The PDK used here is IHP SG13G2 with a modified .lib file: the timing, capacitance and power values were changed, while the .lef, .gds and wire RC files are unchanged. All results below are for the modified .lib, and differ from what the original PDK gives.

<file path="config.mk">
export PLATFORM = ihp-sg13g2
export DESIGN_NAME = hbm_read_scheduler
export DESIGN_NICKNAME = d
export VERILOG_FILES = /design/src/rtl/hbm_sched_pkg.sv /design/src/rtl/hbm_sched_engine_slot.sv /design/src/rtl/hbm_read_scheduler.sv
export SDC_FILE = /design/constraint.sdc
export NUM_CORES = 1
export LEC_CHECK = 0
export BUFFER_PORTS_ARGS = -buffer_cell sg13g2_buf_2
export CORE_UTILIZATION = 50
export DETAILED_ROUTE_END_ITERATION = 7
export LIB_FILES = /design/modified/sg13g2_stdcell_typ_1p20V_25C.lib
export PLACE_DENSITY = 0.83
export SLEW_MARGIN = 30
export SYNTH_ARGS = -nofsm -noshare
export SYNTH_HDL_FRONTEND = slang
export SYNTH_SLANG_ARGS = --single-unit
</file>
<file path="constraint.sdc">
create_clock -name clk -period 4.3 [get_ports clk]
set_clock_uncertainty 0.15 [all_clocks]
set_input_delay 0.215 -clock clk [delete_from_list [all_inputs] [get_ports clk]]
set_output_delay 0.215 -clock clk [all_outputs]
set_load 0.03 [all_outputs]
</file>
<file path="src/rtl/hbm_sched_pkg.sv">
// hbm_sched_pkg: shared constants for the HBM read scheduler.
//   - dispatcher FSM state encoding
//   - default config setup latency
//   - descriptor field widths that are fixed (burst size, perf counter)
package hbm_sched_pkg;

  // Dispatcher FSM states
  localparam logic [1:0] ST_IDLE  = 2'd0;
  localparam logic [1:0] ST_SETUP = 2'd1;
  localparam logic [1:0] ST_START = 2'd2;

  // Engines register config twice before using it, so config must be
  // stable this many cycles before the start pulse.
  localparam int SETUP_CYCLES_DEF = 2;

  // Descriptor burst-size field width (bytes)
  localparam int BURST_W = 16;

  // Per-engine performance counter width
  localparam int PERF_W = 32;

endpackage

</file>
<file path="src/rtl/hbm_sched_engine_slot.sv">
// hbm_sched_engine_slot: per-engine state for the HBM read scheduler.
// Holds the engine's configuration from latch until completion, tracks
// busy, counts returned RLAST beats and flags completion combinationally.
//
// Optional macro HBM_SCHED_PERF_EN adds a busy-cycle counter per engine.
//
// Ports:
//   clk, rst_n        clock, async active-low reset
//   latch             capture cfg_* and claim the engine (one cycle)
//   cfg_addr/stride/ops/burst  descriptor fields to capture
//   rlast             RVALID&RLAST seen from this engine
//   start             (perf only) start pulse, clears perf counter
//   perf              (perf only) busy cycles since last start, saturating
//   init_addr/stride/read_ops/burst_size  held config towards the engine
//   busy              engine owns an in-flight descriptor
//   done              final RLAST of the operation this cycle
module hbm_sched_engine_slot
  import hbm_sched_pkg::*;
#(
  parameter int ADDR_WIDTH = 33,
  parameter int OPS_WIDTH  = 32
) (
  input  logic                  clk,
  input  logic                  rst_n,
  input  logic                  latch,
  input  logic [ADDR_WIDTH-1:0] cfg_addr,
  input  logic [OPS_WIDTH-1:0]  cfg_stride,
  input  logic [OPS_WIDTH-1:0]  cfg_ops,
  input  logic [BURST_W-1:0]    cfg_burst,
  input  logic                  rlast,
`ifdef HBM_SCHED_PERF_EN
  input  logic                  start,
  output logic [PERF_W-1:0]     perf,
`endif
  output logic [ADDR_WIDTH-1:0] init_addr,
  output logic [OPS_WIDTH-1:0]  stride,
  output logic [OPS_WIDTH-1:0]  read_ops,
  output logic [BURST_W-1:0]    burst_size,
  output logic                  busy,
  output logic                  done
);

  logic [OPS_WIDTH-1:0] rlast_cnt;
  logic [OPS_WIDTH-1:0] cnt_nxt;

  // Completion includes the beat arriving this cycle so done fires on the
  // final RLAST itself rather than one cycle later.
  assign cnt_nxt = rlast_cnt + OPS_WIDTH'(rlast);
  assign done    = busy && (cnt_nxt == read_ops);

  always_ff @(posedge clk or negedge rst_n) begin
    if (!rst_n) begin
      init_addr  <= '0;
      stride     <= '0;
      read_ops   <= '0;
      burst_size <= '0;
      busy       <= 1'b0;
      rlast_cnt  <= '0;
    end else if (latch) begin
      init_addr  <= cfg_addr;
      stride     <= cfg_stride;
      read_ops   <= cfg_ops;
      burst_size <= cfg_burst;
      busy       <= 1'b1;
      rlast_cnt  <= '0;
    end else if (busy) begin
      // Stray beats on an idle engine are ignored by the busy guard.
      if (rlast) rlast_cnt <= cnt_nxt;
      if (done)  busy      <= 1'b0;
    end
  end

`ifdef HBM_SCHED_PERF_EN
  // Counts every busy cycle after start, including the done cycle, then
  // holds once busy drops until the next start.
  always_ff @(posedge clk or negedge rst_n) begin
    if (!rst_n)                      perf <= '0;
    else if (start)                  perf <= '0;
    else if (busy && (perf != '1))   perf <= perf + 1'b1;
  end
`endif

endmodule

</file>
<file path="src/rtl/hbm_read_scheduler.sv">
// hbm_read_scheduler: dispatches read descriptors from a valid/ready
// queue onto NUM_ENGINES HBM read engines. An idle engine is chosen
// round-robin, its config is latched and held, setup cycles elapse, a
// single start pulse is issued, and completion is detected by counting
// RLAST beats against the op count.
//
// Optional macro HBM_SCHED_PERF_EN adds perf_cycles (32 bits per engine).
//
// Ports:
//   clk, rst_n            clock, async active-low reset
//   desc_valid/ready      descriptor handshake
//   desc_addr/stride/ops/burst  descriptor fields
//   eng_start             one-cycle start pulse per engine
//   eng_init_addr/stride/read_ops/burst_size  per-engine config, slice i
//   eng_rlast             RVALID&RLAST per engine
//   eng_busy              engine owns an in-flight descriptor
//   done_vec              one-cycle completion pulse per engine
//   all_idle              nothing busy and dispatcher idle
//   perf_cycles           (perf only) per-engine busy cycle counts
module hbm_read_scheduler
  import hbm_sched_pkg::*;
#(
  parameter int NUM_ENGINES  = 4,
  parameter int ADDR_WIDTH   = 33,
  parameter int OPS_WIDTH    = 32,
  parameter int SETUP_CYCLES = SETUP_CYCLES_DEF
) (
  input  logic                              clk,
  input  logic                              rst_n,
  input  logic                              desc_valid,
  output logic                              desc_ready,
  input  logic [ADDR_WIDTH-1:0]             desc_addr,
  input  logic [OPS_WIDTH-1:0]              desc_stride,
  input  logic [OPS_WIDTH-1:0]              desc_ops,
  input  logic [BURST_W-1:0]                desc_burst,
  output logic [NUM_ENGINES-1:0]            eng_start,
  output logic [NUM_ENGINES*ADDR_WIDTH-1:0] eng_init_addr,
  output logic [NUM_ENGINES*OPS_WIDTH-1:0]  eng_stride,
  output logic [NUM_ENGINES*OPS_WIDTH-1:0]  eng_read_ops,
  output logic [NUM_ENGINES*BURST_W-1:0]    eng_burst_size,
  input  logic [NUM_ENGINES-1:0]            eng_rlast,
  output logic [NUM_ENGINES-1:0]            eng_busy,
  output logic [NUM_ENGINES-1:0]            done_vec,
`ifdef HBM_SCHED_PERF_EN
  output logic [NUM_ENGINES*PERF_W-1:0]     perf_cycles,
`endif
  output logic                              all_idle
);

  localparam int IDXW = $clog2(NUM_ENGINES);
  localparam int SCW  = $clog2(SETUP_CYCLES + 1);

  logic [1:0]             state;
  logic [SCW-1:0]         setup_cnt;
  logic [IDXW-1:0]        rr;
  logic [IDXW-1:0]        cur;
  logic [IDXW-1:0]        pick;
  logic                   any_free;
  logic                   armed;
  logic                   hs;
  logic                   ops_nz;
  logic [NUM_ENGINES-1:0] latch;
  logic [NUM_ENGINES-1:0] slot_done;
  logic [NUM_ENGINES-1:0] zero_done;
  int                     scan_idx;

  // Round-robin picker: first non-busy engine at or after rr, wrapping.
  always_comb begin
    pick     = '0;
    any_free = 1'b0;
    scan_idx = 0;
    for (int k = 0; k < NUM_ENGINES; k++) begin
      scan_idx = int'(rr) + k;
      if (scan_idx >= NUM_ENGINES) scan_idx = scan_idx - NUM_ENGINES;
      if (!any_free && !eng_busy[IDXW'(scan_idx)]) begin
        pick     = IDXW'(scan_idx);
        any_free = 1'b1;
      end
    end
  end

  // armed keeps desc_ready low while in reset and for the first edge out.
  assign desc_ready = armed && (state == ST_IDLE) && any_free;
  assign hs         = desc_valid && desc_ready;
  assign ops_nz     = (desc_ops != '0);
  assign done_vec   = slot_done | zero_done;
  assign all_idle   = (state == ST_IDLE) && (eng_busy == '0) && !hs;

  always_ff @(posedge clk or negedge rst_n) begin
    if (!rst_n) begin
      state     <= ST_IDLE;
      setup_cnt <= '0;
      rr        <= '0;
      cur       <= '0;
      armed     <= 1'b0;
      zero_done <= '0;
    end else begin
      armed     <= 1'b1;
      zero_done <= '0;
      case (state)
        ST_IDLE: if (hs) begin
          rr <= (pick == IDXW'(NUM_ENGINES - 1)) ? '0 : pick + 1'b1;
          if (ops_nz) begin
            cur       <= pick;
            setup_cnt <= '0;
            state     <= ST_SETUP;
          end else begin
            // A zero-op engine would never see RLAST; report done directly.
            zero_done <= NUM_ENGINES'(1) << pick;
          end
        end
        ST_SETUP: begin
          setup_cnt <= setup_cnt + 1'b1;
          if (setup_cnt == SCW'(SETUP_CYCLES - 1)) state <= ST_START;
        end
        ST_START: state <= ST_IDLE;
        default:  state <= ST_IDLE;
      endcase
    end
  end

  for (genvar g = 0; g < NUM_ENGINES; g++) begin : g_slot
    assign latch[g]     = hs && ops_nz && (pick == IDXW'(g));
    assign eng_start[g] = (state == ST_START) && (cur == IDXW'(g));

    hbm_sched_engine_slot #(
      .ADDR_WIDTH (ADDR_WIDTH),
      .OPS_WIDTH  (OPS_WIDTH)
    ) u_slot (
      .clk        (clk),
      .rst_n      (rst_n),
      .latch      (latch[g]),
      .cfg_addr   (desc_addr),
      .cfg_stride (desc_stride),
      .cfg_ops    (desc_ops),
      .cfg_burst  (desc_burst),
      .rlast      (eng_rlast[g]),
`ifdef HBM_SCHED_PERF_EN
      .start      (eng_start[g]),
      .perf       (perf_cycles[g*PERF_W +: PERF_W]),
`endif
      .init_addr  (eng_init_addr[g*ADDR_WIDTH +: ADDR_WIDTH]),
      .stride     (eng_stride[g*OPS_WIDTH +: OPS_WIDTH]),
      .read_ops   (eng_read_ops[g*OPS_WIDTH +: OPS_WIDTH]),
      .burst_size (eng_burst_size[g*BURST_W +: BURST_W]),
      .busy       (eng_busy[g]),
      .done       (slot_done[g])
    );
  end

endmodule

</file>
<file path="ihp-sg13g2_excerpts/config.mk">
# Some lines of ihp-sg13g2/config.mk
# The design's config.mk overrides what is set with ?=.
export DONT_USE_CELLS += \
sg13g2_lgcp_1 \
sg13g2_sighold \
sg13g2_slgcp_1 \
sg13g2_dfrbp_2
export IO_PLACER_V ?= Metal2
export IO_PLACER_H ?= Metal3
export CORE_MARGIN ?= 17.5
export PLACE_DENSITY ?= 0.65
export MIN_ROUTING_LAYER    ?= Metal2
export MAX_ROUTING_LAYER    ?= Metal5
</file>
<file path="ihp-sg13g2_excerpts/tech.lef">
# Some lines of ihp-sg13g2/lef/sg13g2_tech.lef
LAYER Metal2
  TYPE ROUTING ;
  DIRECTION VERTICAL ;
  PITCH 0.48 ;
  WIDTH 0.20 ;
END Metal2
LAYER Metal3
  TYPE ROUTING ;
  DIRECTION HORIZONTAL ;
  PITCH 0.42 ;
  WIDTH 0.20 ;
END Metal3
LAYER Metal4
  TYPE ROUTING ;
  DIRECTION VERTICAL ;
  PITCH 0.48 ;
  WIDTH 0.20 ;
END Metal4
LAYER Metal5
  TYPE ROUTING ;
  DIRECTION HORIZONTAL ;
  PITCH 0.42 ;
  WIDTH 0.20 ;
END Metal5
# Some lines of ihp-sg13g2/lef/sg13g2_stdcell.lef
SITE CoreSite
  CLASS CORE ;
  SIZE 0.48 BY 3.78 ;
END CoreSite
</file>
<file path="ihp-sg13g2_excerpts/setRC.tcl">
# Some lines of ihp-sg13g2/setRC.tcl
# kohm/um and pF/um, for estimates until the routed wires are extracted.
set_layer_rc -layer Metal2 -resistance 2.53519E-03 -capacitance 1.69121E-04
set_layer_rc -layer Metal3 -resistance 1.54329E-03 -capacitance 1.82832E-04
set_layer_rc -layer Metal4 -resistance 6.31424E-04 -capacitance 1.66454E-04
set_layer_rc -layer Metal5 -resistance 6.84051E-04 -capacitance 8.57431E-05
set_wire_rc -signal -resistance 2.07259E-03 -capacitance 1.73072E-04
set_wire_rc -clock -resistance 2.48603E-03 -capacitance 1.44812E-04
</file>
<file path="ihp-sg13g2_excerpts/modified/cells.lib">
/* modified .lib: these are not the original PDK's values */
/* An excerpt, not the whole library; the values are the modified ones that the flow read. It holds,
   for a selection of cell families, the type with the most total area after synthesis (run 1). Some
   cells of the worst setup path after synthesis (run 1) are included. Delay tables are given for
   some arcs of that path, cut to the rows and columns near its slews and loads. Of an arc's
   conditions, only those that set its delay on the path are kept. Further tables are examples, with
   their first few index points only. Other cells, attributes and tables are omitted. */
/* /design/modified/sg13g2_stdcell_typ_1p20V_25C.lib (modified) */
library (sg13g2_stdcell_typ_1p20V_25C) {
  delay_model : table_lookup;
  capacitive_load_unit (1,pf);
  leakage_power_unit : "1pW";
  time_unit : "1ns";
  voltage_unit : "1V";
  input_threshold_pct_fall : 50;
  input_threshold_pct_rise : 50;
  nom_voltage : 1.2;
  output_threshold_pct_fall : 50;
  output_threshold_pct_rise : 50;
  slew_lower_threshold_pct_fall : 20;
  slew_lower_threshold_pct_rise : 20;
  slew_upper_threshold_pct_fall : 80;
  slew_upper_threshold_pct_rise : 80;
  power_lut_template (POWER_7x7ds1) {
    variable_1 : input_transition_time;
    variable_2 : total_output_net_capacitance;
  }
  lu_table_template (TIMING_DELAY_7x7ds1) {
    variable_1 : input_net_transition;
    variable_2 : total_output_net_capacitance;
  }
  power_lut_template (passive_POWER_7x1ds1) {
    variable_1 : input_transition_time;
  }
  cell (sg13g2_a21oi_1) {
    area : 9.072;
    cell_leakage_power : 76.6996;
    pin (Y) {
      direction : "output";
      function : "!((A1*A2)+B1)";
      timing () {
        related_pin : "A1";
        timing_sense : negative_unate;
        timing_type : combinational;
        cell_rise (TIMING_DELAY_7x7ds1) {
          index_1 ("0.0186, 0.0966, 0.174");
          index_2 ("0.001, 0.0234");
          values ( \
            "0.0342444, 0.130453", \
            "0.0530329, 0.154148", \
            "0.0633177, 0.17407" \
          );
        }
      }
    }
    pin (A1) {
      direction : "input";
      capacitance : 0.00262211;
    }
    pin (A2) {
      direction : "input";
      capacitance : 0.00265306;
    }
    pin (B1) {
      direction : "input";
      capacitance : 0.00250411;
    }
  }
  cell (sg13g2_and4_1) {
    area : 14.5152;
    cell_leakage_power : 78.9927;
    pin (X) {
      direction : "output";
      function : "(A*B*C*D)";
      timing () {
        related_pin : "A";
        timing_sense : positive_unate;
        timing_type : combinational;
        cell_rise (TIMING_DELAY_7x7ds1) {
          index_1 ("0.0186, 0.0966, 0.174");
          index_2 ("0.001, 0.0234, 0.039");
          values ( \
            "0.0978534, 0.169119, 0.208307", \
            "0.12372, 0.195575, 0.234694", \
            "0.144845, 0.21749, 0.256869" \
          );
        }
      }
    }
    pin (A) {
      direction : "input";
      capacitance : 0.00163514;
    }
    pin (B) {
      direction : "input";
      capacitance : 0.0017221;
    }
    pin (C) {
      direction : "input";
      capacitance : 0.00171892;
    }
    pin (D) {
      direction : "input";
      capacitance : 0.00172441;
    }
  }
  cell (sg13g2_buf_1) {
    area : 7.2576;
    cell_leakage_power : 90.4599;
    pin (X) {
      direction : "output";
      function : "A";
      timing () {
        related_pin : "A";
        timing_sense : positive_unate;
        timing_type : combinational;
        cell_rise (TIMING_DELAY_7x7ds1) {
          index_1 ("0.0186, 0.0966");
          index_2 ("0.001, 0.0234");
          values ( \
            "0.0357846, 0.0830268", \
            "0.0597415, 0.107444" \
          );
        }
      }
      internal_power () {
        related_pin : "A";
        rise_power (POWER_7x7ds1) {
          index_1 ("0.0186, 0.0966");
          index_2 ("0.001, 0.0234");
          values ( \
            "0.00662873, 0.00710433", \
            "0.00631394, 0.00670377" \
          );
        }
      }
    }
    pin (A) {
      direction : "input";
      capacitance : 0.00208232;
    }
  }
  cell (sg13g2_dfrbpq_1) {
    area : 48.9888;
    cell_leakage_power : 239.943;
    pin (Q) {
      direction : "output";
      function : "IQ";
      timing () {
        related_pin : "CLK";
        timing_sense : non_unate;
        timing_type : rising_edge;
        cell_rise (TIMING_DELAY_7x7ds1) {
          index_1 ("0.0186, 0.0966");
          index_2 ("0.001, 0.0234");
          values ( \
            "0.103166, 0.146227", \
            "0.127963, 0.171403" \
          );
        }
      }
    }
    pin (CLK) {
      direction : "input";
      capacitance : 0.00235423;
      internal_power () {
        rise_power (passive_POWER_7x1ds1) {
          index_1 ("0.0186, 0.0966");
          values ( \
            "0.0149132, 0.0143917" \
          );
        }
      }
    }
    pin (D) {
      direction : "input";
      capacitance : 0.00120668;
    }
    pin (RESET_B) {
      direction : "input";
      capacitance : 0.00432366;
    }
    ff (IQ,IQN) {
      clear : "RESET_B'";
      clocked_on : "CLK";
      next_state : "D";
    }
  }
  cell (sg13g2_inv_1) {
    area : 5.4432;
    cell_leakage_power : 52.2927;
    pin (Y) {
      direction : "output";
      function : "!(A)";
      timing () {
        related_pin : "A";
        timing_sense : negative_unate;
        timing_type : combinational;
        cell_rise (TIMING_DELAY_7x7ds1) {
          index_1 ("0.0186, 0.0966, 0.174");
          index_2 ("0.001, 0.0234");
          values ( \
            "0.0160405, 0.0662196", \
            "0.0310701, 0.0993556", \
            "0.0385783, 0.125603" \
          );
        }
      }
    }
    pin (A) {
      direction : "input";
      capacitance : 0.00260938;
    }
  }
  cell (sg13g2_mux2_1) {
    area : 18.144;
    cell_leakage_power : 125.633;
    pin (X) {
      direction : "output";
      function : "(!S*A0)+(S*A1)";
      timing () {
        related_pin : "S";
        timing_sense : negative_unate;
        timing_type : combinational;
        when : "(A0 * !A1)";
        cell_rise (TIMING_DELAY_7x7ds1) {
          index_1 ("0.0186, 0.0966");
          index_2 ("0.001, 0.0234");
          values ( \
            "0.0970721, 0.155235", \
            "0.125045, 0.183296" \
          );
        }
      }
      internal_power () {
        related_pin : "S";
        rise_power (POWER_7x7ds1) {
          index_1 ("0.0186, 0.0966, 0.174");
          index_2 ("0.001, 0.0234, 0.039");
          values ( \
            "0.00916754, 0.00955194, 0.00957972", \
            "0.00907528, 0.0094402, 0.00949918", \
            "0.00904377, 0.00933718, 0.00939939" \
          );
        }
      }
    }
    pin (A0) {
      direction : "input";
      capacitance : 0.00230786;
    }
    pin (A1) {
      direction : "input";
      capacitance : 0.00239423;
    }
    pin (S) {
      direction : "input";
      capacitance : 0.00419176;
    }
  }
  cell (sg13g2_nand3_1) {
    area : 9.072;
    cell_leakage_power : 68.0041;
    pin (Y) {
      direction : "output";
      function : "!(A*B*C)";
    }
    pin (A) {
      direction : "input";
      capacitance : 0.00290857;
    }
    pin (B) {
      direction : "input";
      capacitance : 0.00303958;
    }
    pin (C) {
      direction : "input";
      capacitance : 0.00300896;
    }
  }
  cell (sg13g2_nand4_1) {
    area : 10.8864;
    pin (Y) {
      direction : "output";
      function : "!(A*B*C*D)";
      timing () {
        related_pin : "D";
        timing_sense : negative_unate;
        timing_type : combinational;
        cell_fall (TIMING_DELAY_7x7ds1) {
          index_1 ("0.0186, 0.0966");
          index_2 ("0.001, 0.0234, 0.039");
          values ( \
            "0.0812972, 0.255672, 0.37577", \
            "0.106618, 0.284185, 0.404637" \
          );
        }
      }
    }
    pin (A) {
      direction : "input";
      capacitance : 0.00289974;
    }
    pin (B) {
      direction : "input";
      capacitance : 0.00304044;
    }
    pin (C) {
      direction : "input";
      capacitance : 0.00305936;
    }
    pin (D) {
      direction : "input";
      capacitance : 0.00302933;
    }
  }
  cell (sg13g2_nor2_1) {
    area : 7.2576;
    cell_leakage_power : 57.2172;
    pin (Y) {
      direction : "output";
      function : "!(A+B)";
    }
    pin (A) {
      direction : "input";
      capacitance : 0.00209807;
    }
    pin (B) {
      direction : "input";
      capacitance : 0.00201415;
    }
  }
  cell (sg13g2_nor4_2) {
    area : 21.7728;
    pin (Y) {
      direction : "output";
      function : "!(A+B+C+D)";
      timing () {
        related_pin : "C";
        timing_sense : negative_unate;
        timing_type : combinational;
        cell_rise (TIMING_DELAY_7x7ds1) {
          index_1 ("0.0186, 0.0966");
          index_2 ("0.001, 0.0468");
          values ( \
            "0.096979, 0.388496", \
            "0.122075, 0.416187" \
          );
        }
      }
    }
    pin (A) {
      direction : "input";
      capacitance : 0.00397363;
    }
    pin (B) {
      direction : "input";
      capacitance : 0.00394484;
    }
    pin (C) {
      direction : "input";
      capacitance : 0.00391372;
    }
    pin (D) {
      direction : "input";
      capacitance : 0.00381844;
    }
  }
  cell (sg13g2_o21ai_1) {
    area : 9.072;
    cell_leakage_power : 88.648;
    pin (Y) {
      direction : "output";
      function : "!((A1+A2)*B1)";
      timing () {
        related_pin : "A1";
        timing_sense : negative_unate;
        timing_type : combinational;
        cell_rise (TIMING_DELAY_7x7ds1) {
          index_1 ("0.0186, 0.0966, 0.174");
          index_2 ("0.001, 0.0234");
          values ( \
            "0.0621626, 0.207973", \
            "0.0886739, 0.23811", \
            "0.105912, 0.263901" \
          );
        }
      }
    }
    pin (A1) {
      direction : "input";
      capacitance : 0.00236009;
    }
    pin (A2) {
      direction : "input";
      capacitance : 0.00233842;
    }
    pin (B1) {
      direction : "input";
      capacitance : 0.00224674;
    }
  }
  cell (sg13g2_or3_1) {
    area : 12.7008;
    cell_leakage_power : 76.8115;
    pin (X) {
      direction : "output";
      function : "(A+B+C)";
    }
    pin (A) {
      direction : "input";
      capacitance : 0.00171219;
    }
    pin (B) {
      direction : "input";
      capacitance : 0.00166824;
    }
    pin (C) {
      direction : "input";
      capacitance : 0.00158603;
    }
  }
  cell (sg13g2_or4_1) {
    area : 14.5152;
    pin (X) {
      direction : "output";
      function : "(A+B+C+D)";
      timing () {
        related_pin : "B";
        timing_sense : positive_unate;
        timing_type : combinational;
        cell_fall (TIMING_DELAY_7x7ds1) {
          index_1 ("0.0186, 0.0966, 0.174");
          index_2 ("0.001, 0.0234, 0.039");
          values ( \
            "0.192205, 0.284353, 0.328065", \
            "0.220322, 0.312637, 0.356541", \
            "0.241316, 0.334278, 0.378431" \
          );
        }
      }
    }
    pin (A) {
      direction : "input";
      capacitance : 0.00170798;
    }
    pin (B) {
      direction : "input";
      capacitance : 0.00164812;
    }
    pin (C) {
      direction : "input";
      capacitance : 0.0016265;
    }
    pin (D) {
      direction : "input";
      capacitance : 0.00157231;
    }
  }
  cell (sg13g2_tiehi) {
    area : 7.2576;
    cell_leakage_power : 24.3878;
    pin (L_HI) {
      direction : "output";
      function : "1";
    }
  }
  cell (sg13g2_xnor2_1) {
    area : 14.5152;
    cell_leakage_power : 95.4358;
    pin (Y) {
      direction : "output";
      function : "!(A^B)";
      timing () {
        related_pin : "A";
        timing_sense : non_unate;
        timing_type : combinational;
        cell_rise (TIMING_DELAY_7x7ds1) {
          index_1 ("0.0186, 0.0966, 0.174");
          index_2 ("0.001, 0.0234");
          values ( \
            "0.0527642, 0.180823", \
            "0.0794797, 0.212026", \
            "0.0960758, 0.238976" \
          );
        }
      }
    }
    pin (A) {
      direction : "input";
      capacitance : 0.00545314;
    }
    pin (B) {
      direction : "input";
      capacitance : 0.00493566;
    }
  }
}
</file>
(results with the modified .lib)
* After elaboration in Yosys (flattened, before gate mapping)
Cells that the tools add are included.
** Storage, ports and cells
- Output and inout port bits :: 466
- Bits of input ports :: 120
- Register bits after elaboration :: 597
- Logic and storage cells :: 177
** Cells by class
- Shift operators :: 1
- Equality and inequality tests :: 16
- $add $sub $neg :: 13
- $lt $le $gt $ge :: 8
- Bitwise gates (word level) :: 1
- Reductions and logical operators :: 49
- Muxes and demuxes :: 59
** Operator list (number)
- 2-to-1 mux 32 bit :: 12
- adder 32 x 1 -> 32 bit :: 4
- equality test 32 bit :: 4
- nonzero test 32 bit :: 1
- 2-to-1 mux 2 bit :: 14
- 2-to-1 mux 1 bit :: 24
- logical AND 1 bit :: 21
- nonzero test 2 bit :: 9
- less-than comparator 2 x 4 -> 1 bit (second input constant) :: 4
- 2-to-1 mux 4 bit :: 3
- equality test 2 bit (second input constant) :: 5
- AND reduction 2 bit :: 5
- >= comparator 3 bit (second input constant) :: 3
- AND reduction 3 bit :: 3
- binary-select mux 1 bit (select 2 bit) :: 4
- equality test 2 x 1 -> 1 bit (second input constant) :: 4
- case mux 2 bit (2 select lines) :: 2
- subtractor 2 x 1 -> 2 bit (second input constant) :: 4
- adder 2 x 2 -> 3 bit (second input constant) :: 2
- logical NOT 1 bit :: 6
- logical NOT 2 bit :: 3
- inequality test 2 bit (second input constant) :: 3
- adder 2 x 1 -> 2 bit (second input constant) :: 2
- logical NOT 4 bit :: 1
- 4 further kinds :: 4

* Longest topological paths before layout
Gate-level depths: netlist (run 1).
- Depth in word-level cells :: 21
- Gate-level depth with buffers :: 14
- Gate-level depth less buffers :: 8

* Modules after synthesis
From an unflattened synthesis (run 1), not the netlist that was laid out.
** Unflattened totals
- Cells, all modules :: 2632
- Area, all modules :: 54278.8 um2
** Modules (own cells, without submodules)
- hbm_sched_engine_slot :: instances 4, sequential area each 7152.4 um2, cells an instance 636, area each 13210.5 um2
- hbm_read_scheduler :: instances 1, sequential area each 636.9 um2, cells an instance 88, area each 1437.0 um2

* Worst setup path before layout (run 1)
No wires, ideal clock.
- Path kind :: in2out
- From :: input eng_rlast[2]
- To :: output done_vec[2]
- Stages on the path :: 12
- Arrival :: 1.543 ns
- Path buffers :: 4
- Required time :: 3.935 ns
- Path slack :: 2.392 ns
- Path through :: buf_1 -> nand4_1 -> buf_2 -> or4_1 -> buf_2 -> nor4_2 -> buf_2 -> nand4_1 -> mux2_1 -> nand4_1 -> nor4_2 -> or2_1
** On the way
- Longest elaborated chain between the ends :: 4
** Ends and longest elaborated chain
- start, declared :: line hbm_read_scheduler.sv:41 : input logic [NUM_ENGINES-1:0] eng_rlast,
- adder 32 x 1 -> 32 bit :: line hbm_sched_engine_slot.sv:48 : assign cnt_nxt = rlast_cnt + OPS_WIDTH'(rlast);
- equality test 32 bit :: line hbm_sched_engine_slot.sv:49 : assign done = busy && (cnt_nxt == read_ops);
- logical AND 1 bit :: line hbm_sched_engine_slot.sv:49
- OR 4 bit :: line hbm_read_scheduler.sv:86 : assign done_vec = slot_done | zero_done;
- end, declared :: line hbm_read_scheduler.sv:43 : output logic [NUM_ENGINES-1:0] done_vec,
No other way between the ends.

* Final worst setup path (run 1)
- From :: register g_slot[3].u_slot.rlast_cnt[6]
- To :: output done_vec[3]
** On the way
- Longest elaborated chain between the ends :: 4
** Ends and longest elaborated chain
- start, declared :: line hbm_sched_engine_slot.sv:43 : logic [OPS_WIDTH-1:0] rlast_cnt;
- start signal, assigned :: line hbm_sched_engine_slot.sv:68 : if (rlast) rlast_cnt <= cnt_nxt;
- adder 32 x 1 -> 32 bit :: line hbm_sched_engine_slot.sv:48
- equality test 32 bit :: line hbm_sched_engine_slot.sv:49
- logical AND 1 bit :: line hbm_sched_engine_slot.sv:49
- OR 4 bit :: line hbm_read_scheduler.sv:86
No other way between the ends.

* Use of the excerpt's cells after synthesis (run 1)
** Cells by type
- dfrbpq_1 :: number 597, area 29246.3 um2
- mux2_1 :: number 474, area 8600.3 um2
- buf_1 :: number 295, area 2141.0 um2
- o21ai_1 :: number 234, area 2122.8 um2
- xnor2_1 :: number 94, area 1364.4 um2
- nand3_1 :: number 111, area 1007.0 um2
- nor2_1 :: number 118, area 856.4 um2
- a21oi_1 :: number 93, area 843.7 um2
- nand4_1 :: number 72, area 783.8 um2
- and4_1 :: number 30, area 435.5 um2
- nor4_2 :: number 16, area 348.4 um2
- inv_1 :: number 57, area 310.3 um2
- or3_1 :: number 13, area 165.1 um2
- or4_1 :: number 9, area 130.6 um2
- tiehi :: number 1, area 7.3 um2
- types not in the excerpt (20) :: number 598, area 6132.1 um2
- total :: number 2812, area 54494.9 um2

* Slew, load and delay along the worst setup path after synthesis (run 1)
No wires, ideal clock.
** Launch
- Path kind :: in2out
- Arrival at the input port :: 0.2150 ns
** Arcs
- buf_1 :: arc A->X, transitions rise->rise, input slew 0.0000 ns, fanout 5, output load 0.0133 pF, arc delay 0.0559 ns, arrival at the output 0.2709 ns
- nand4_1 :: arc A->Y, transitions rise->fall, input slew 0.0454 ns, fanout 1, output load 0.0024 pF, arc delay 0.0757 ns, arrival at the output 0.3466 ns
- buf_2 :: arc A->X, transitions fall->fall, input slew 0.0676 ns, fanout 5, output load 0.0108 pF, arc delay 0.0699 ns, arrival at the output 0.4165 ns
- or4_1 :: arc B->X, transitions fall->fall, input slew 0.0226 ns, fanout 1, output load 0.0024 pF, arc delay 0.1993 ns, arrival at the output 0.6158 ns
- buf_2 :: arc A->X, transitions fall->fall, input slew 0.0426 ns, fanout 6, output load 0.0164 pF, arc delay 0.0670 ns, arrival at the output 0.6828 ns
- nor4_2 :: arc A->Y, transitions fall->rise, input slew 0.0278 ns, fanout 1, output load 0.0024 pF, arc delay 0.1303 ns, arrival at the output 0.8131 ns
- buf_2 :: arc A->X, transitions rise->rise, input slew 0.0941 ns, fanout 5, output load 0.0175 pF, arc delay 0.0850 ns, arrival at the output 0.8980 ns
- nand4_1 :: arc D->Y, transitions rise->fall, input slew 0.0357 ns, fanout 1, output load 0.0042 pF, arc delay 0.1115 ns, arrival at the output 1.0095 ns
- mux2_1 :: arc S->X, transitions fall->rise, input slew 0.0887 ns, fanout 1, output load 0.0029 pF, arc delay 0.1272 ns, arrival at the output 1.1368 ns
- nand4_1 :: arc A->Y, transitions rise->fall, input slew 0.0285 ns, fanout 1, output load 0.0039 pF, arc delay 0.0820 ns, arrival at the output 1.2188 ns
- nor4_2 :: arc C->Y, transitions fall->rise, input slew 0.0900 ns, fanout 2, output load 0.0040 pF, arc delay 0.1393 ns, arrival at the output 1.3581 ns
- or2_1 :: arc B->X, transitions rise->rise, input slew 0.1082 ns, fanout 1, output load 0.0300 pF, arc delay 0.1849 ns, arrival at the output 1.5430 ns
** End of the path
- Arrival :: 1.5430 ns
- Required time :: 3.9350 ns
- Path slack :: 2.3920 ns

(results with the modified .lib)
==> impl_metrics.ini, run 1 <==
[clock_network]
clockRootBuffer = buf_16
clock_latency_ns = 0.23
clkSinkCount = 597
cts_setup_buffers = 0
cts_max_level = 4
cts_buffers = 92
cts_tree = built
cts_buffer_depth = 3
cts_resized = 0
cts_hold_buf = 101
clk_pin_slew_worst_paths_ns = 0.02

[global_routing]
antenna_found_initial = 0
grt_max_degree = 17
grt_pass1_wl_mm = 192
grt_pass1_vias = 23500
grtUsageTotal_pct = 12.7
grt_overflow = 0

[finish]
drive_gt1_share_pct = 20.4
final_cell_count_no_fill = 3445
area_growth_pct = 18.2
n_antenna_cell = 0
fillers = 4978
fin_nets = 3561

[worst_setup_path]
critPathRequiredTime_ns = 3.93
slowest_delay_ns = 0.53
slowest_stage = nor4_1
path_class = flop to output pin
cp-end-kind = output pin
worstSetupStartpointType = flop
cpMostUsedCell = nand3_1
cp_cell_sequence = nand3_1 > or4_1 > nor4_1 > nand4_1 > xnor2_1 > nand3_1 > nor4_2 > a21o_1 > buf_2
cp_max_fo = 8
cp.arrival_ns = 2.62

[drt]
ant_nets = 0
vias_per_cell = 6.97
drc_errors = 0
wl_metal2_mm = 69.3
vias = 24000
wl_mm = 135
wl_metal4_mm = 7.85
route.metal3.wl_mm = 57.1
drt_iter0_drc = 1842
post_drt_wl_per_cell_um = 39.1
dr.pass1.iters = 5

[placed_design]
dp.cells = 3246
hpwl_mm = 101
gp_congestion = 0.586
io_buffers = 585

[timing]
worst_pin_slew_ns = 0.682
drv_fanout = 1
rsz0062_at_grt = false
timing.final.crit_share_pct = 69.5
layout_min_cycle_time_ns = 2.99
setup_viol = 0
setup_tns_ns = 0
hold_violations = 0
maxSlewViolCount = 0
fmax_mhz = 335
max_slew_margin_pct = 72.8

[floorplanning]
taps = 0
num_rows = 86
pin_count = 586
die_area_um2 = 133000
die_y_um = 365
start_util_pct = 50.8
coreArea_um2 = 107000
die_w_um = 365

[synthesis]
ys_warn_count = 1
yosys-top-cells-area = dfrbpq_1, mux2_1, buf_1
synth_cell_types = 35
syn-num-nets = 2932
ys_seq_area_share_pct = 53.7
syn_area_per_cell_um2 = 19.4
yosysTopAreaCell = dfrbpq_1
synth_flop_cell = dfrbpq_1
synth_seq_cells = 597
synthesis.area_um2 = 54500
synth_top_area_share_pct = 53.7
syn_inst = 2812

[pwr]
ir_drop_mv = 8.21
power_leakage_uw = 1.54
powerDensity_nw_per_um2 = 413

[status]
status = finished with violations
violations = max-fanout violations

[run]
cap_viol_max_count = 0

[worst_hold_path]
hold_class = flop to flop
[cell families (layout without fill, tap and decap cells)]
group                     count (synthesis)  after routing  synth area share [%]
muxes                                   476            476                  15.9
xor gates and xnor gates                139            139                  3.70
other                                     1              1                0.0133
buffers and inverters                   463           1096                  6.68
DFF                                     597            597                  53.7
AOI/OAI and AO/OA                       378            378                  6.61
and+or+nand+nor                         758            758                  13.4
[power breakdown]
| group | switching [uW] | internal [uW] | total (uW) |
|---|---|---|---|
| sequential | 1040 | 13700 | 14700 |
| clock | 1540 | 3820 | 5360 |
| combinational | 3540 | 2970 | 6510 |
[metal layers]
metal | part of all wire [%] | track usage [%] | vias up
Metal1 | - | - | 11400
Metal3 | 42 | 19.4 | 993
Metal2 | 51 | 31.9 | 11600
Metal4 | 5.8 | 0.701 | 35
Metal5 | 0.23 | 0.00257 | -
[cell usage in the layout, fill, tap and decap left out, drive strengths merged, types with 23 or more instances in the layout]
cell type and instances:
a21o 28, a21oi 93, and2 45, and3 23
and4 30, buf 938, dfrbpq 597, dlygate4sd3 101
inv 57, mux2 474, nand2 120, nand2b 30
nand3 111, nand4 72, nor2 120, nor2b 34
nor3 50, nor4 70, o21ai 234, xnor2 94
xor2 45
[cell usage after synthesis (9+ instances only)]
master      n
buf_4      16
nand3_1   111
or2_1      12
xor2_1     45
and3_1     23
nand2_1   120
or4_1       9
nor4_2     16
nand2b_1   30
inv_1      57
dfrbpq_1  597
xnor2_1    94
and2_1     45
and4_1     30
nor2_1    118
or3_1      13
a21o_1     28
nor2b_1    34
buf_1     295
buf_2      90
o21ai_1   234
a22oi_1    15
mux2_1    474
nand4_1    72
nand3b_1   19
nor4_1     54
nor3_1     48
a21oi_1    93
[per-stage QoR]
step | setup slack [ns] | cell area (um^2) | util (%) | hold WS (ns) | total power [uW]
global route | 1.04 | 64400 | 60.1 | 0.000587 | 27300
detailed placement | 1.58 | 58300 | 54.4 | 0.0371 | 21100
CTS | 1.33 | 64400 | 60.1 | 0.00596 | 26500
global placement | 1.65 | 58300 | 54.4 | 0.0291 | 20900
finish | 1.31 | 64400 | 60.1 | 0.0411 | 26600
floorplan | 2.39 | 54500 | - | 0.0220 | 18500
[registers in the layout, summed over array words and instances, names as in the netlist]
name	flops
cur	2
setup_cnt	2
g_slot.u_slot.rlast_cnt	128
zero_done	4
g_slot.u_slot.busy	4
g_slot.u_slot.stride	128
g_slot.u_slot.burst_size	64
g_slot.u_slot.read_ops	128
armed	1
g_slot.u_slot.init_addr	132
state	2
rr	2
[critical path: cells and delay by family (launching register included)]
kind,cells,cell delay (ns)
AOI/OAI and AO/OA,1,0.16
xor gates and xnor gates,1,0.13
DFF,1,0.18
buffers and inverters,1,0.09
and+or+nand+nor,6,1.82
[cell type report]
cell class / count / area (um^2) / area share (%)
Timing Repair Buffer: 941 / 8810 / 13.7
Tie cell: 1 / 7.26 / 0.0113
Clock buffer: 98 / 4420 / 6.87
Inverter: 57 / 310 / 0.482
Sequential cell: 597 / 29200 / 45.4
Multi-Input combinational cell: 1751 / 21600 / 33.5
[worst paths after layout]
path	startpoint	to	slack [ns]	cells past startpoint
setup / recovery	g_slot[3].u_slot.rlast_cnt[6]	done_vec[3]	1.31	9
setup reg to reg	state[0]	g_slot[2].u_slot.burst_size[4]	1.84	8
hold reg to reg	setup_cnt[1]	state[1]	0.04	1
max in group asynchronous	rst_n	g_slot[2].u_slot.stride[28]	2.77	8
min in group asynchronous	rst_n	g_slot[2].u_slot.stride[0]	0.13	2
hold / removal	setup_cnt[1]	state[1]	0.04	1
No activity file was read; power rests on OpenSTA's default activity.
==> run 2, diff against run 1 <==
==> constraint.sdc (replaced) <==
create_clock -name clk -period 2.99 [get_ports clk]
set_clock_uncertainty 0.15 [all_clocks]
set_input_delay 0.1495 -clock clk [delete_from_list [all_inputs] [get_ports clk]]
set_output_delay 0.1495 -clock clk [all_outputs]
set_load 0.03 [all_outputs]
(results with the modified .lib)
==> impl_metrics.ini, run 2 (same netlist as run 1, synthesis figures left out) <==
[finish]
area_growth_pct = 19.0
finalInstanceArea_um2 = 64800
regMostFlops = g_slot.u_slot.init_addr
final_common_cell = dfrbpq_1
final_core_util_pct = 60.5
fin_nets = 3594
largest_reg_flops = 132
drive_gt1_share_pct = 20.6
n_antenna_cell = 0
final_cell_mix = dfrbpq_1, buf_2, mux2_1

[clock_network]
clock_latency_ns = 0.24
clockRootBuffer = buf_16
cts_max_level = 4
cts_buffers = 92
cts_buffer_depth = 3
clkSinkCount = 597
cts_tree = built
clk_pin_slew_worst_paths_ns = 0.02

[worst_setup_path]
path_class = flop to output pin
critical_path.top_delay_family = simple AND/OR/NAND/NOR gates
cp-end-kind = output pin
path_depth = 9
reg2regPathDepth = 9
cp.arrival_ns = 2.37
path_buf_inv = 1
worstSetupStartpointType = flop
slowest_delay_ns = 0.39
slowest_stage = nor4_1
cp_cell_sequence = nand3_1 > or4_1 > nor4_1 > nand2_1 > xnor2_1 > nand3_1 > nor4_2 > a21o_1 > buf_2
cpMostUsedCell = nand3_1
cp_max_fo = 8
critPathRequiredTime_ns = 2.69

[floorplanning]
die_w_um = 365
die_area_um2 = 133000
die_y_um = 365
taps = 0
start_util_pct = 50.8
coreArea_um2 = 107000
pin_count = 586
num_rows = 86

[drt]
drc_errors = 0
ant_nets = 0
drt_iter0_drc = 1695
vias = 24100
post_drt_wl_per_cell_um = 38.7
wl_mm = 135
vias_per_cell = 6.91
dr.pass1.iters = 5

[global_routing]
antenna_found_initial = 0
grtUsageTotal_pct = 12.7
grt_pass1_wl_mm = 192
grt_overflow = 0
busiest_layer = Metal2
grt_pass1_vias = 23300
grt_util_metal2_pct = 32.3
gr-usage-metal3_pct = 19.1
use_metal4_pct = 0.707
grt_max_degree = 17

[timing]
setup_tns_ns = 0
maxSlewViolCount = 0
max_slew_margin_pct = 75.9
drv_fanout = 1
timing.final.crit_share_pct = 89.2
layout_min_cycle_time_ns = 2.67
worst_pin_slew_ns = 0.604
rsz0062_at_grt = false
fmax_mhz = 375
hold_violations = 0
setup_viol = 0

[pwr]
power_leakage_uw = 1.54
ir_drop_mv = 8.64
powerDensity_nw_per_um2 = 589

[status]
status = finished with violations
violations = max-fanout violations

[worst_hold_path]
whs_path_depth = 1
hold_class = flop to flop

[placed_design]
hpwl_mm = 101
io_buffers = 585
gp_congestion = 0.584
dpl_cell_area_um2 = 58500

[run]
cap_viol_max_count = 0
[run 2: path summary, 6_finish.rpt]
path | startpoint | to | slack, ns
setup / recovery | g_slot[3].u_slot.rlast_cnt[6] | done_vec[3] | 0.32
hold / removal | setup_cnt[1] | state[1] | 0.04
setup reg to reg | g_slot[2].u_slot.busy | g_slot[3].u_slot.stride[17] | 0.82
hold reg to reg | setup_cnt[1] | state[1] | 0.04
max in group asynchronous | rst_n | g_slot[2].u_slot.read_ops[10] | 1.88
min in group asynchronous | rst_n | g_slot[3].u_slot.init_addr[24] | 0.13
[run 2: timing repair]
item                       4_1_cts  5_1_grt
setup buffers                    0        3
gates resized for setup          0        0
hold buffers                   115        3
setup endpoints to repair        0        1
hold endpoints to repair       455       10
[run 2: final cells by class]
type                            count  area, um^2
Clock inverter                      1        7.26
Multi-Input combinational cell   1751       21600
Tie cell                            1        7.26
Timing Repair Buffer              974        9260
Inverter                           57         310
Clock buffer                       98        4410
Fill cell                        4935       42400
Sequential cell                   597       29200
[run 2: routing by layer]
| layer | up-vias | routed length [um] | part of all wire, % |
|---|---|---|---|
| Metal4 | 17 | 7210 | 5.4 |
| Metal3 | 977 | 57000 | 42 |
| Metal2 | 11600 | 70400 | 52 |
| Metal5 | - | 245 | 0.18 |
| Metal1 | 11500 | - | - |
[run 2: report_power, final]
| group | internal [uW] | switching, uW |
|---|---|---|
| sequential | 19700 | 1480 |
| combinational | 4310 | 5070 |
| clock | 5480 | 2210 |
[run 2: stage by stage]
stage | power [uW] | hold slack, ns | cells | setup slack, ns
after floorplan | 26500 | 0.0220 | 2812 | 1.21
after global placement | 30100 | 0.0346 | 3259 | 0.607
after detailed placement | 30300 | 0.0377 | 3259 | 0.539
after CTS | 38100 | 0.00320 | 3473 | 0.239
after global routing | 39200 | 0.0337 | 3479 | 0.0335
final | 38200 | 0.0391 | 3479 | 0.322
[run 2: worst reg2reg max path: cells and delay by family (launching register included)]
kind / cells / stage delay (ns)
multiplexers: 1 / 0.14
AND/OR/NAND/NOR: 3 / 0.77
flip-flops: 1 / 0.18
buffers and inverters: 4 / 0.60
AO/OA/AOI/OAI: 1 / 0.25
==> run 3, diff against run 2 <==
--- a/config.mk
+++ b/config.mk
@@ -7,9 +7,11 @@
 export LEC_CHECK = 0
 export BUFFER_PORTS_ARGS = -buffer_cell sg13g2_buf_2
 export CORE_UTILIZATION = 50
+export CTS_CLUSTER_DIAMETER = 40
 export DETAILED_ROUTE_END_ITERATION = 7
 export LIB_FILES = /design/modified/sg13g2_stdcell_typ_1p20V_25C.lib
 export PLACE_DENSITY = 0.83
+export RECOVER_POWER = 25
 export SLEW_MARGIN = 30
 export SYNTH_ARGS = -nofsm -noshare
 export SYNTH_HDL_FRONTEND = slang
(results with the modified .lib)
==> impl_metrics.ini, run 3 (same netlist as run 1, synthesis figures left out) <==
[timing]
layout_min_cycle_time_ns = 2.68
holdWs_ns = 0.0405
rsz0062_at_grt = false
timing.final.crit_share_pct = 89.7
fmax_mhz = 373
maxSlewViolCount = 0
setup_ws_ns = 0.307
setup_tns_ns = 0
setup_viol = 0
max_slew_margin_pct = 77.6
worst_pin_slew_ns = 0.561
hold_violations = 0
drv_fanout = 1

[worst_hold_path]
hold_class = flop to flop

[status]
violations = max-fanout violations
status = finished with violations

[clock_network]
cts_resized = 0
cts_buffers = 124
clock_latency_ns = 0.25
cts_tree = built
clockRootBuffer = buf_16
clk_pin_slew_worst_paths_ns = 0.01
cts_max_level = 4
cts_buffer_depth = 3
clkSinkCount = 597

[floorplanning]
coreArea_um2 = 107000
pin_count = 586
start_util_pct = 50.8
die_w_um = 365
die_area_um2 = 133000
die_y_um = 365
num_rows = 86
taps = 0

[placed_design]
dpl_cell_area_um2 = 58500
io_buffers = 585
post-place-ws_ns = 0.539
gp_congestion = 0.584
hpwl_mm = 101

[finish]
final_core_util_pct = 62.7
regMostFlops = g_slot.u_slot.init_addr
finalInstanceArea_um2 = 67200
drive_gt1_share_pct = 21.2
largest_reg_flops = 132
fin_nets = 3621
final_cell_mix = dfrbpq_1, buf_2, mux2_1
n_antenna_cell = 0
final_common_cell = dfrbpq_1
area_growth_pct = 23.4

[drt]
vias_per_cell = 6.87
ant_nets = 0
drt_iter0_drc = 1919
dr.pass1.iters = 5
wl_mm = 139
drc_errors = 0
vias = 24600
post_drt_wl_per_cell_um = 38.7

[global_routing]
grt_max_degree = 17
grt_pass1_wl_mm = 197
grtUsageTotal_pct = 13.1
grt_pass1_vias = 23700
grt_overflow = 0
antenna_found_initial = 0

[pwr]
power_leakage_uw = 1.53
ir_drop_mv = 10.2
powerDensity_nw_per_um2 = 618

[worst_setup_path]
slowest_stage = or4_1
path_class = flop to output pin
slowest_delay_ns = 0.34
cp.arrival_ns = 2.38
cp-end-kind = output pin
cp_cell_sequence = nand4_1 > or4_1 > nor3_1 > nand3_1 > xnor2_1 > nand4_1 > nor4_2 > or2_1 > buf_2
worstSetupStartpointType = flop
cp_max_fo = 8
critPathRequiredTime_ns = 2.69
cpMostUsedCell = nand4_1

[run]
cap_viol_max_count = 0
==> run 3: changes by cell type in the layout (fill, tap and decap cells not counted), sizes merged <==
cell / previous run / this run
inv: 58 / 96
dlygate4sd3: 118 / 115
buf: 954 / 1016
==> run 3: path summary, 6_finish.rpt <==
kind                                                  endpoint  depth (start not counted)                            from  slack, ns
worst max-delay path                               done_vec[2]                          9  g_slot[2].u_slot.rlast_cnt[11]       0.31
worst min-delay path                                  state[1]                          1                    setup_cnt[1]       0.04
worst max register to register           g_slot[2].u_slot.busy                          8  g_slot[2].u_slot.rlast_cnt[11]       0.74
worst min register to register                        state[1]                          1                    setup_cnt[1]       0.04
max in group asynchronous        g_slot[2].u_slot.rlast_cnt[3]                          6                           rst_n       1.76
min in group asynchronous       g_slot[3].u_slot.init_addr[25]                          2                           rst_n       0.21
==> run 3: critical path: cells and delay by family, from the launching register on <==
kind / cells / cell delay, ns
AND/OR/NAND/NOR: 7 / 1.79
XOR/XNOR: 1 / 0.11
buffers and inverters: 1 / 0.09
flip-flops: 1 / 0.15
==> run 3: through the flow <==
| stage | power [uW] | std cells |
|---|---|---|
| detailed placement | 30300 | 3259 |
| floorplan | 26500 | 2812 |
| global route | 42600 | 3576 |
| finish | 41600 | 3576 |
| CTS | 41400 | 3575 |
| global placement | 30100 | 3259 |
==> run 3: final cells by class <==
type | count | area [um^2]
tie cells | 1 | 7.26
flip-flops and latches | 597 | 29200
clock inverters | 39 | 367
inverters | 57 | 310
clock buffers | 162 | 6610
multi-input cells | 1751 | 21600
fillers | 4783 | 40000
repair buffers | 969 | 9090
==> run 3: layer usage <==
metal	up-vias	wire length [um]	track usage (%)
Metal1	11600	-	-
Metal4	17	8560	0.773
Metal5	-	185	0.0309
Metal3	1114	57600	19.3
Metal2	11800	72200	33.7
==> run 3: report_power, final <==
group | switching, uW | internal, uW | total (uW)
clock network | 2780 | 8260 | 11000
registers | 1520 | 19700 | 21200
logic | 5120 | 4230 | 9340
total | 9410 | 32100 | 41600
==> run 3: repair_timing <==
item                       in CTS  in global routing
setup endpoints to repair       0                  1
setup buffers                   0                  1
hold buffers                  115                  0
hold endpoints to repair      454                  0
